`src/rtl/imem_fetch_ctrl_pkg.sv`:
```
// Shared definitions for the instruction fetch controller.
// Holds the fetch FSM state type, the per-fetch PC increment, the default
// reset PC and the width of one prefetch buffer entry ({pc, instr}).
package imem_fetch_ctrl_pkg;

    typedef enum logic {
        IDLE = 1'b0,
        RUN  = 1'b1
    } fetch_state_e;

    localparam logic [63:0] PC_INC           = 64'd4;
    localparam logic [63:0] DEFAULT_RESET_PC = 64'h0;
    localparam int unsigned ENTRY_W          = 96;

endpackage

```
`src/rtl/imem_fetch_ctrl_fifo.sv`:
```
// fetch_fifo: small registered FIFO used as the fetch prefetch buffer.
// Ports:
//   clk, reset    - clock, asynchronous active-high reset
//   push, wdata   - write request and data (ignored when full without a pop)
//   pop           - remove head (ignored when empty)
//   flush         - empty the buffer; wins over push/pop
//   rdata         - head entry, read straight from registered storage
//   full, empty, count - occupancy status
module fetch_fifo
    import imem_fetch_ctrl_pkg::*;
#(
    parameter int unsigned DEPTH = 2,
    parameter int unsigned WIDTH = ENTRY_W,
    localparam int unsigned PW   = (DEPTH > 1) ? $clog2(DEPTH) : 1,
    localparam int unsigned CW   = $clog2(DEPTH + 1)
) (
    input  logic             clk,
    input  logic             reset,
    input  logic             push,
    input  logic             pop,
    input  logic             flush,
    input  logic [WIDTH-1:0] wdata,
    output logic [WIDTH-1:0] rdata,
    output logic             full,
    output logic             empty,
    output logic [CW-1:0]    count
);

    logic [WIDTH-1:0] mem_q [DEPTH];
    logic [PW-1:0]    wptr_q, rptr_q;
    logic [PW-1:0]    wptr_nxt, rptr_nxt;
    logic [CW-1:0]    count_q;
    logic             do_push, do_pop;

    assign full    = (count_q == CW'(DEPTH));
    assign empty   = (count_q == '0);
    assign count   = count_q;
    assign rdata   = mem_q[rptr_q];

    assign do_pop  = pop && !empty;
    // A full buffer can still accept a write when the head leaves this cycle.
    assign do_push = push && (!full || do_pop);

    always_comb begin
        wptr_nxt = (wptr_q == PW'(DEPTH - 1)) ? '0 : wptr_q + 1'b1;
        rptr_nxt = (rptr_q == PW'(DEPTH - 1)) ? '0 : rptr_q + 1'b1;
    end

    always_ff @(posedge clk or posedge reset) begin
        if (reset) begin
            // Storage is cleared too so the head reads zero during reset.
            for (int i = 0; i < int'(DEPTH); i++) begin
                mem_q[i] <= '0;
            end
            wptr_q  <= '0;
            rptr_q  <= '0;
            count_q <= '0;
        end else if (flush) begin
            wptr_q  <= '0;
            rptr_q  <= '0;
            count_q <= '0;
        end else begin
            if (do_push) begin
                mem_q[wptr_q] <= wdata;
                wptr_q        <= wptr_nxt;
            end
            if (do_pop) begin
                rptr_q <= rptr_nxt;
            end
            case ({do_push, do_pop})
                2'b10:   count_q <= count_q + CW'(1);
                2'b01:   count_q <= count_q - CW'(1);
                default: count_q <= count_q;
            endcase
        end
    end

endmodule

```
`src/rtl/imem_fetch_ctrl.sv`:
```
// imem_fetch_ctrl: sequential instruction fetch into a prefetch buffer.
// Ports:
//   clk, reset                  - clock, asynchronous active-high reset
//   en                          - fetch enable (IDLE/RUN)
//   redirect_valid, redirect_pc - flush buffer and restart fetch at redirect_pc
//   imem_addr, imem_q           - word address to / data from combinational ROM
//   out_valid, out_instr, out_pc, out_ready - head of prefetch buffer
//   align_err                   - sticky misaligned-redirect flag
module imem_fetch_ctrl
    import imem_fetch_ctrl_pkg::*;
#(
    parameter int unsigned DEPTH    = 2,
    parameter int unsigned AW       = 6,
    parameter logic [63:0] RESET_PC = DEFAULT_RESET_PC
) (
    input  logic          clk,
    input  logic          reset,
    input  logic          en,
    input  logic          redirect_valid,
    input  logic [63:0]   redirect_pc,
    output logic [AW-1:0] imem_addr,
    input  logic [31:0]   imem_q,
    output logic          out_valid,
    output logic [31:0]   out_instr,
    output logic [63:0]   out_pc,
    input  logic          out_ready,
    output logic          align_err
);

    localparam int unsigned CW = $clog2(DEPTH + 1);

    fetch_state_e         state_q, state_d;
    logic [63:0]          fetch_pc_q, fetch_pc_d;
    logic                 align_err_q, align_err_d;
    logic                 fifo_full, fifo_empty, pop, enq;
    logic [CW-1:0]        fifo_count;
    logic [ENTRY_W-1:0]   fifo_rdata;

    assign imem_addr = fetch_pc_q[AW+1:2];
    assign out_valid = (fifo_count != '0);
    assign pop       = out_ready && !fifo_empty;
    // Redirect beats enqueue; a full buffer only accepts when the head leaves.
    assign enq       = (state_q == RUN) && !redirect_valid && (!fifo_full || pop);
    assign out_pc    = fifo_rdata[95:32];
    assign out_instr = fifo_rdata[31:0];
    assign align_err = align_err_q;

    always_comb begin
        state_d     = state_q;
        fetch_pc_d  = fetch_pc_q;
        align_err_d = align_err_q;
        case (state_q)
            IDLE:    if (en)  state_d = RUN;
            RUN:     if (!en) state_d = IDLE;
            default: state_d = IDLE;
        endcase
        if (redirect_valid) begin
            fetch_pc_d = {redirect_pc[63:2], 2'b00};
            if (redirect_pc[1:0] != 2'b00) begin
                align_err_d = 1'b1;
            end
        end else if (enq) begin
            fetch_pc_d = fetch_pc_q + PC_INC;
        end
    end

    always_ff @(posedge clk or posedge reset) begin
        if (reset) begin
            state_q     <= IDLE;
            fetch_pc_q  <= RESET_PC;
            align_err_q <= 1'b0;
        end else begin
            state_q     <= state_d;
            fetch_pc_q  <= fetch_pc_d;
            align_err_q <= align_err_d;
        end
    end

    fetch_fifo #(
        .DEPTH (DEPTH),
        .WIDTH (ENTRY_W)
    ) u_fifo (
        .clk   (clk),
        .reset (reset),
        .push  (enq),
        .pop   (pop),
        .flush (redirect_valid),
        .wdata ({fetch_pc_q, imem_q}),
        .rdata (fifo_rdata),
        .full  (fifo_full),
        .empty (fifo_empty),
        .count (fifo_count)
    );

endmodule

```
`config.mk`:
```
export PLATFORM = ihp-sg13g2
export DESIGN_NAME = imem_fetch_ctrl
export DESIGN_NICKNAME = d
export VERILOG_FILES = /design/src/rtl/imem_fetch_ctrl_pkg.sv /design/src/rtl/imem_fetch_ctrl_fifo.sv /design/src/rtl/imem_fetch_ctrl.sv
export SDC_FILE = /design/constraint.sdc
export NUM_CORES = 1
export LEC_CHECK = 0
export ABC_AREA = 1
export CAP_MARGIN = 15
export CORE_MARGIN = 25
export CORE_UTILIZATION = 63
export CTS_BUF_LIST = sg13g2_buf_4 sg13g2_buf_8
export DETAILED_ROUTE_END_ITERATION = 8
export DONT_BUFFER_PORTS = 1
export PLACE_DENSITY = 0.83
export REMOVE_ABC_BUFFERS = 1
export SYNTH_ARGS = -nofsm -noshare
export SYNTH_HDL_FRONTEND = slang
export SYNTH_SLANG_ARGS = --single-unit
```
`constraint.sdc`:
```
create_clock -name clk -period 7.3 [get_ports clk]
set_input_delay 1.095 -clock clk [delete_from_list [all_inputs] [get_ports clk]]
set_output_delay 1.095 -clock clk [all_outputs]
set_load 0.005 [all_outputs]
```
==> summary.md, run 1 <==
| Metric | Value |
|---|---|
| Run status | complete, no violations |
| Vias after detailed routing | 9,113 |
| Register area share after synthesis | 0.571 |
| Most common cell in the netlist | nand2_1 |
| CTS Buffer Depth | 3 |
| Post-DR vias/cell | 6.64 |
| Synth Flop Type | dfrbpq_1 |
| First-pass GRT wire length | 64.4 mm |
| First DRT Iteration DRCs | 552 |
| Final hold viol count | 0 |
| Port Buffer Count | 0 |
| Max-fanout violation count | 0 |
| Path type of the worst min-delay path | register to register |
| Clock skew | 0.00535 ns |
| First-pass DRT Iterations | 4 |
| Tmin final | 3.27 ns |
| Fin area | 23,300 sq um |
| VDD IR max | 1770 uV |
| Die Y | 237 um |
| Fillers | 1,527 |
| Tcrit/Tclk final | 0.447 |
| Initial antenna violation count | 0 |
| CP Max Fanout | 7 |
| Required @ worst endpoint | 6.20 ns |
| Final slew viol count | 0 |
| Fraction of layout cells with a size suffix above 1 | 0.0364 |
| Post-DP HPWL | 33.3 mm |
| Area growth syn-to-layout | 5.94% |
| Max Cap Violations | 0 |
| Synth Cell Area | 22,000 sq um |
| Final WL | 42.6 mm |
| Netlist cell types | 28 |
| Vias in the first global route | 9,164 |
| Total CTS buffers | 41 |
| PwrDens | 173 nW/um^2 |
| Antenna diode count | 0 |
| Wl on Metal2 | 21.2 mm |
| CTS Sinks | 256 |
| Wire length on Metal4 | 1.19 mm |
| # resized after CTS | 0 |
| CTS clk-pin slew, worst paths | 0.03 ns |
| Post-Synthesis Cells | 1,283 |
| Total I/O pin count | 205 |
| Setup TNS Final | 0 ns |
| Row count | 49 |
| DR WL Metal3 | 20.3 mm |
| Die ar. | 56,100 sq um |
| Critical path endpoint category | output port |
| Pin count of the biggest net entering global routing | 71 |
| Routed length per instance | 31.1 um |
| Area of the multi-input gates | 8140 sq um |
| # nets final | 1,475 |
| Synth warn | 1 |
| Share of the synthesized area in the top cell type | 0.571 |
| Post-synthesis average cell area | 17.1 sq um |
| Root Driver | buf_8 |
| Worst-Margin Slew | 0.487 ns |
| Top post-synthesis cells by count | 267 x nand2_1, 256 x dfrbpq_1, 245 x o21ai_1 |
| Post-CTS Setup Bufs | 0 |
| Final ANT Viol Nets | 0 |
| Post-synth top area cell | dfrbpq_1 |
| Placer Congestion | 0.542 |
| H-tree depth | 3 |
| Leak Pwr | 853 nW |
| Top cells by area, synth | dfrbpq_1 57%, o21ai_1 10%, nand2_1 8.8%, mux2_1 7.8%, inv_1 3.0% |
| Setup Viol. Count Final | 0 |
| Core Footprint | 34,500 sq um |
| Die width | 237 um |
| Seq cells post-synth | 256 |
| All-Layer GR Usage | 0.0989 |
| Gr ovfl total | 0 |
| WS Path Type | register to output port |
| Crit path DAT | 2.17 ns |
| Worst-Skew Late Latency | 0.27 ns |
| Post-CTS Hold Buffers | 0 |
| CTS tree | done |
| Crit start category | register |
| Cell Area, Placed | 22,300 sq um |
| Max transition margin | 0.806 |
| Initial Utilization | 0.637 |
| Fmax | 306 MHz |
| RSZ-0062 raised after global routing | no |
| Sequential cell area | 12,500 sq um |
| DRC | 0 |
| Number of well taps | 0 |
-- layout make-up --
cell class / count / share of cell area
Inverter: 122 / 0.0286
Sequential cell: 256 / 0.539
Clock buffer: 41 / 0.0415
Multi-Input combinational cell: 819 / 0.350
Timing Repair Buffer: 132 / 0.0411
Tie cell: 2 / 0.000623
-- kinds of logic (layout without fill, tap and decap cells) --
logic type      count (synthesis)  count (layout)  share of synthesized area
compound gates                303             303                      0.129
xor+xnor                       38              38                     0.0251
buf+inv                       207             295                     0.0588
flops                         256             256                      0.571
mux                            94              94                     0.0776
other cells                     1               2                   0.000330
simple gates                  384             384                      0.138
-- power by group --
group / switching [mW] / internal (mW)
registers: 0.156 / 2.46
clock network: 0.333 / 0.414
logic: 0.372 / 0.290
total: 0.861 / 3.16
-- flip-flops by register name (all words and copies together), names as in the netlist --
register / cells
state_q: 1
u_fifo.mem_q: 188
u_fifo.wptr_q: 1
u_fifo.count: 2
u_fifo.rptr_q: 1
fetch_pc_q: 62
align_err: 1
-- stage by stage --
| stage | worst slack (ns) | power, mW | hold WS [ns] | utilization | std cells |
|---|---|---|---|---|---|
| floorplan | 1.67 | 3.16 | 0.268 | - | 1199 |
| finish | 4.03 | 4.02 | 0.286 | 0.675 | 1372 |
| global placement | 4.35 | 3.26 | 0.277 | 0.647 | 1331 |
| detailed placement | 4.30 | 3.29 | 0.281 | 0.647 | 1331 |
| CTS | 4.00 | 4.04 | 0.290 | 0.675 | 1372 |
| global route | 3.86 | 4.19 | 0.300 | 0.675 | 1372 |
-- worst max-delay path, cell delays in order (launching register included) --
cell	delay [ns]
dfrbpq_1	0.24
buf_1	0.24
buf_1	0.25
buf_1	0.23
buf_1	0.22
buf_1	0.25
buf_1	0.24
mux2_1	0.23
-- layer usage --
layer   part of all wire  track usage
Metal4             0.028      0.00188
Metal3              0.48        0.167
Metal2              0.50        0.234
Metal5          0.000023            0
-- final timing paths --
| check | start | endpoint | slack [ns] | depth (start not counted) |
|---|---|---|---|---|
| min reg2reg | u_fifo.mem_q[148] | u_fifo.mem_q[148] | 0.29 | 2 |
| min | u_fifo.mem_q[148] | u_fifo.mem_q[148] | 0.29 | 2 |
| max reg2reg | fetch_pc_q[3] | fetch_pc_q[61] | 4.27 | 12 |
| max in group asynchronous | reset | fetch_pc_q[37] | 4.74 | 7 |
| max | u_fifo.rptr_q | out_instr[5] | 4.03 | 7 |
| min in group asynchronous | reset | u_fifo.mem_q[116] | 1.10 | 1 |
-- placed cells by master (no fill, tap or decap), drive strengths merged, types with 3 or more instances in the layout --
cell / n
nor4: 7
o21ai: 245
nand2: 269
mux2: 94
nand4: 9
xnor2: 38
nand3: 31
nor2: 33
dfrbpq: 256
nand2b: 5
nand3b: 5
a21oi: 11
nor3: 18
and3: 3
inv: 122
buf: 173
a22oi: 44
Note: power is estimated with default switching activity, not from simulation.
==> run 2: changes to the inputs <==
ABC_AREA = 0   (was 1)
clock period = 3.1 ns   (was 7.3 ns; I/O delays follow)
==> summary.md, run 2 <==
| Metric | Value |
|---|---|
| Pin count of the biggest net entering global routing | 129 |
| Port Buffer Count | 0 |
| Final hold viol count | 0 |
| Gate power share | 0.116 |
| Max transition margin | 0.807 |
| PwrDens | 372 nW/um^2 |
| Area growth syn-to-layout | 2.85% |
| Path depth of the worst reg2reg path | 7 |
| H-tree depth | 3 |
| Routed length per instance | 37.7 um |
| Cell Int Power | 7.00 mW |
| First-pass GRT wire length | 56.7 mm |
| Gr ovfl total | 0 |
| # nets final | 1,110 |
| Post-synth top area cell | dfrbpq_1 |
| Sequential Power Share | 0.677 |
| Most frequent cells in the layout | 286 x mux2_1, 256 x dfrbpq_1, 97 x buf_1 |
| WS Path Type | register to register |
| Path type of the worst min-delay path | primary input to register |
| Total CTS buffers | 41 |
| Post-CTS Hold Buffers | 0 |
| Seq cells post-synth | 256 |
| Hold path depth | 0 |
| Worst-Skew Late Latency | 0.28 ns |
| CTS Buffer Depth | 3 |
| Hold slack | 0.215 ns |
| Core Footprint | 34,600 sq um |
| VDD IR max | 13,900 uV |
| Final ANT Viol Nets | 0 |
| Largest reg by FF count | u_fifo.mem_q |
| Final slew viol count | 0 |
| Worst R2R Start | fetch_pc_q[2] |
| Clock skew | 0.00746 ns |
| Register area share after synthesis | 0.566 |
| Crit path DAT | 2.20 ns |
| Most common cell in the netlist | mux2_1 |
| Reg-to-reg slack, setup | 1.04 ns |
| CTS tree | done |
| Total I/O pin count | 205 |
| Run status | complete, no violations |
| Final Non-Filler Cells | 1,007 |
| Max Cap Violations | 0 |
| First DRT Iteration DRCs | 350 |
| CTS clk-pin slew, worst paths | 0.03 ns |
| Final WL | 38.0 mm |
| Antenna diode count | 0 |
| Kind of cell adding the most delay to the critical path | simple AND/OR/NAND/NOR gates |
| Tmin final | 2.06 ns |
| Root Driver | buf_8 |
| Number of well taps | 0 |
| Synth Cell Area | 22,100 sq um |
| Placer Congestion | 0.529 |
| Leak Pwr | 898 nW |
| CP Buf/Inv Count | 2 |
| Switching Share | 0.174 |
| Setup Viol. Count Final | 0 |
| Netlist cell types | 32 |
| Hold EP | state_q |
| Die Y | 237 um |
| Clock group share of total power | 0.207 |
| Most common cell after layout, fill and taps aside | mux2_1 |
| Cell Chain, Critical Path | nand4_1 > nor4_2 > buf_1 > buf_1 > nand4_1 > xor2_1 > o21ai_1 |
| Vias in the first global route | 7,464 |
| Share of the synthesized area in the top cell type | 0.566 |
| DRC | 0 |
| All-Layer GR Usage | 0.0886 |
| Die width | 237 um |
| Slowest stage delay, CP | 0.38 ns |
| Post-DR vias/cell | 6.76 |
| Required @ worst endpoint | 3.24 ns |
| Switching power of the nets | 1.47 mW |
| Die ar. | 56,400 sq um |
| Initial Utilization | 0.640 |
| Post-CTS Setup Bufs | 0 |
| CTS Sinks | 256 |
| Post-synthesis average cell area | 23.2 sq um |
| Initial antenna violation count | 0 |
| # resized after CTS | 0 |
| Row count | 49 |
| Post-Synthesis Cells | 956 |
| Crit start category | register |
| Max reg flops | 188 |
| RSZ-0062 raised after global routing | no |
| Worst-Margin Slew | 0.485 ns |
| Post-DP HPWL | 29.5 mm |
| R2R Path End | fetch_pc_q[34] |
| Fmax | 485 MHz |
| Fillers | 1,503 |
| First-pass DRT Iterations | 4 |
| Max-fanout violation count | 0 |
| Slowest CP cell | nor4_2 |
| Critical path endpoint category | register |
| CP Max Fanout | 8 |
| Top post-synthesis cells by count | 286 x mux2_1, 256 x dfrbpq_1, 70 x nand2_1 |
| Synth warn | 1 |
| Vias after detailed routing | 6,812 |
| Hold path startpoint | en |
| Synth Flop Type | dfrbpq_1 |
| Fraction of layout cells with a size suffix above 1 | 0.0506 |
| Placed insts | 966 |
| Top cells by area, synth | dfrbpq_1 57%, mux2_1 23%, xor2_1 2.7%, o21ai_1 2.4%, nand2_1 2.3% |
| Tcrit/Tclk final | 0.665 |
==> run 2: cell types whose count changed in the layout (fill, tap and decap cells not counted), sizes merged, moves of 9 or more <==
cell	delta
nand4	+21
nor2	-24
xnor2	-18
o21ai	-187
and4	+11
inv	-117
a22oi	-44
nand2	-199
and2	+9
buf	-31
xor2	+41
nor3	-13
mux2	+194
==> run 2: worst max-delay path by stage <==
stage,startpoint,cells past startpoint,slack (ns),endpoint
floorplan,out_ready,4,-2.73,u_fifo.mem_q[135]
finish,fetch_pc_q[2],7,1.04,fetch_pc_q[34]
global route,fetch_pc_q[2],7,0.84,fetch_pc_q[37]
global placement,fetch_pc_q[2],7,1.10,fetch_pc_q[37]
detailed placement,out_ready,7,1.04,u_fifo.mem_q[163]
CTS,fetch_pc_q[2],7,1.03,fetch_pc_q[34]
==> run 2: metal layers <==
| layer | wire length (um) | part of all wire | GRT usage |
|---|---|---|---|
| Metal3 | 17500 | 0.46 | 0.148 |
| Metal4 | 393 | 0.010 | 0 |
| Metal5 | 10 | 0.00026 | 0 |
| Metal2 | 20000 | 0.53 | 0.213 |
==> run 2: through the flow <==
step	setup slack [ns]	setup TNS (ns)	power, mW	area, sq um	util
global route	0.843	0	8.77	22800	0.658
floorplan	-2.73	-976.07	6.67	21100	-
detailed placement	1.04	0	6.78	21800	0.630
finish	1.04	0	8.48	22800	0.658
CTS	1.03	0	8.52	22800	0.658
global placement	1.10	0	6.73	21800	0.630
==> run 2: power by group through the flow <==
stage	Combinational [mW]	Sequential, mW	Clock (mW)
2_1_floorplan	0.914	5.75	0
3_3_place_gp	0.979	5.75	0
3_5_place_dp	1.00	5.78	0
4_1_cts	1.01	5.74	1.77
5_1_grt	1.08	5.80	1.89
6_report	0.982	5.74	1.76
==> run 2: kinds of logic after synthesis <==
logic type	after synthesis	share of synthesized area
buffers and inverters	97	0.0502
AND/OR/NAND/NOR	190	0.0809
XOR/XNOR	61	0.0400
other	1	0.000328
multiplexers	288	0.236
flip-flops	256	0.566
AO/OA/AOI/OAI	63	0.0260
==> run 2: layout make-up <==
cell class | count | area, sq um | area share
Clock buffer | 41 | 967 | 0.0425
Sequential cell | 256 | 12500 | 0.551
Tie cell | 2 | 14.5 | 0.000637
Multi-Input combinational cell | 602 | 8480 | 0.372
Timing Repair Buffer | 101 | 740 | 0.0325
Inverter | 5 | 27.2 | 0.00120
==> run 3: changes to the inputs <==
ABC_AREA = 1   (was 0)
clock period = 1.9 ns   (was 3.1 ns; I/O delays follow)
==> summary.md, run 3 (same netlist as run 1, synthesis figures left out) <==
| Metric | Value |
|---|---|
| Run status | complete, but fails checks |
| Failing checks | setup timing |
| Die width | 237 um |
| Hold slack | 0.0415 ns |
| Final Power | 15.6 mW |
| Total CTS buffers | 41 |
| Worst-Skew Late Latency | 0.28 ns |
| Max-fanout violation count | 0 |
| CTS Sinks | 256 |
| # nets final | 1,569 |
| CTS Buffer Depth | 3 |
| Reg-to-reg slack, setup | -0.25 ns |
| H-tree depth | 3 |
| First-pass DRT Iterations | 5 |
| Required @ worst endpoint | 2.07 ns |
| Vias in the first global route | 9,575 |
| Pin count of the biggest net entering global routing | 71 |
| Fin area | 24,300 sq um |
| Leak Pwr | 802 nW |
| Port Buffer Count | 0 |
| Post-CTS Hold Buffers | 0 |
| Cell Area, Placed | 22,900 sq um |
| Final slew viol count | 0 |
| Post-DP HPWL | 35.6 mm |
| RSZ-0062 raised after global routing | yes |
| CTS clk-pin slew, worst paths | 0.03 ns |
| First-pass GRT wire length | 68.3 mm |
| Critical path endpoint category | register |
| All-Layer GR Usage | 0.105 |
| WS Path Type | register to register |
| Placed insts | 1,402 |
| Post-DR vias/cell | 6.52 |
| Vias after detailed routing | 9,565 |
| Clock skew | 0.0116 ns |
| Pre-CTS setup slack | -0.228 ns |
| Tmin final | 2.15 ns |
| Max transition margin | 0.873 |
| Setup Viol. Count Final | 21 |
| Root Driver | buf_8 |
| PwrDens | 644 nW/um^2 |
| Largest reg by FF count | u_fifo.mem_q |
| Core Footprint | 34,500 sq um |
| Initial antenna violation count | 0 |
| Max reg flops | 188 |
| Worst-Margin Slew | 0.317 ns |
| Area growth syn-to-layout | 10.4% |
| Most common cell after layout, fill and taps aside | nand2_1 |
| Max Cap Violations | 0 |
| Tcrit/Tclk final | 1.13 |
| Path type of the worst min-delay path | primary input to register |
| Final hold viol count | 0 |
| Crit path DAT | 2.32 ns |
| Fraction of layout cells with a size suffix above 1 | 0.0709 |
| VDD IR max | 11,800 uV |
| Final ANT Viol Nets | 0 |
| Final WL | 46.0 mm |
| Most frequent cells in the layout | 259 x nand2_1, 255 x dfrbpq_1, 245 x o21ai_1 |
| Placer Congestion | 0.544 |
| DRC | 0 |
| Final WS setup | -0.255 ns |
| CP Max Fanout | 4 |
| Number of well taps | 0 |
| Crit start category | register |
| Gr ovfl total | 0 |
| Row count | 49 |
| First DRT Iteration DRCs | 623 |
| Final Non-Filler Cells | 1,466 |
| CTS tree | done |
| Routed length per instance | 31.4 um |
| Initial Utilization | 0.637 |
| Fmax | 464 MHz |
| Die Y | 237 um |
| Total I/O pin count | 205 |
| Die ar. | 56,100 sq um |
| Antenna diode count | 0 |
-- run 3: cell types whose count changed in the layout (fill, tap and decap cells not counted), moves of 17 or more --
cell and change:
inv_1 +115, nor2_1 +17, a22oi_1 +44, o21ai_1 +187, nand2_1 +189, buf_1 +99, nand4_1 -21, mux2_1 -192
xor2_1 -41, xnor2_1 +18
-- run 3: timing repair --
item                                    CTS  global route
gates resized for setup                  19            17
pin swaps                                 8            10
endpoints found under the setup margin   19            39
setup buffers                            17            15
-- run 3: area by class of cell --
type	count	area (sq um)
fill	1497	10200
clock buffer	41	967
inverter	122	668
tie	2	14.5
sequential	256	12500
multi-input combinational	819	8270
timing repair buffer	226	1810
-- run 3: final timing paths --
path,from,end,cells past startpoint
worst max-delay path,fetch_pc_q[3],fetch_pc_q[56],18
worst min-delay path,en,state_q,0
worst max register to register,fetch_pc_q[3],fetch_pc_q[56],18
worst min register to register,u_fifo.mem_q[181],u_fifo.mem_q[181],2
max in group asynchronous,reset,u_fifo.mem_q[80],4
min in group asynchronous,reset,u_fifo.mem_q[31],2
-- run 3: stage by stage --
step                 util  TNS [ns]
finish              0.704     -3.70
global route        0.704     -7.87
CTS                 0.700     -1.80
detailed placement  0.665     -2.23
global placement    0.665    -0.965
floorplan               -  -1205.27
-- run 3: power by group --
| part | internal [mW] | switching (mW) | total, mW |
|---|---|---|---|
| sequential | 9.44 | 0.588 | 10.0 |
| combinational | 1.19 | 1.51 | 2.70 |
| clock | 1.59 | 1.31 | 2.90 |
-- run 3: critical path, stage by stage (launching register included) --
cell and delay (ns):
dfrbpq_1 0.19, nand2_2 0.07, nor3_2 0.10, nand4_1 0.19, nor3_2 0.12, nand4_1 0.12, buf_4 0.12, nor3_2 0.08
nand4_1 0.17, nor3_2 0.15, nand4_1 0.14, buf_2 0.13, buf_1 0.09, nor2_2 0.08, nand2_2 0.07, nor2_2 0.06
xnor2_1 0.09, nand2_1 0.05, nand2_1 0.03
-- run 3: metal layers --
metal,GRT usage,wire length (um),up-vias
Metal2,0.254,23600,4475
Metal4,0,1020,0
Metal5,0,0,-
Metal1,-,-,4862
Metal3,0.175,21400,228
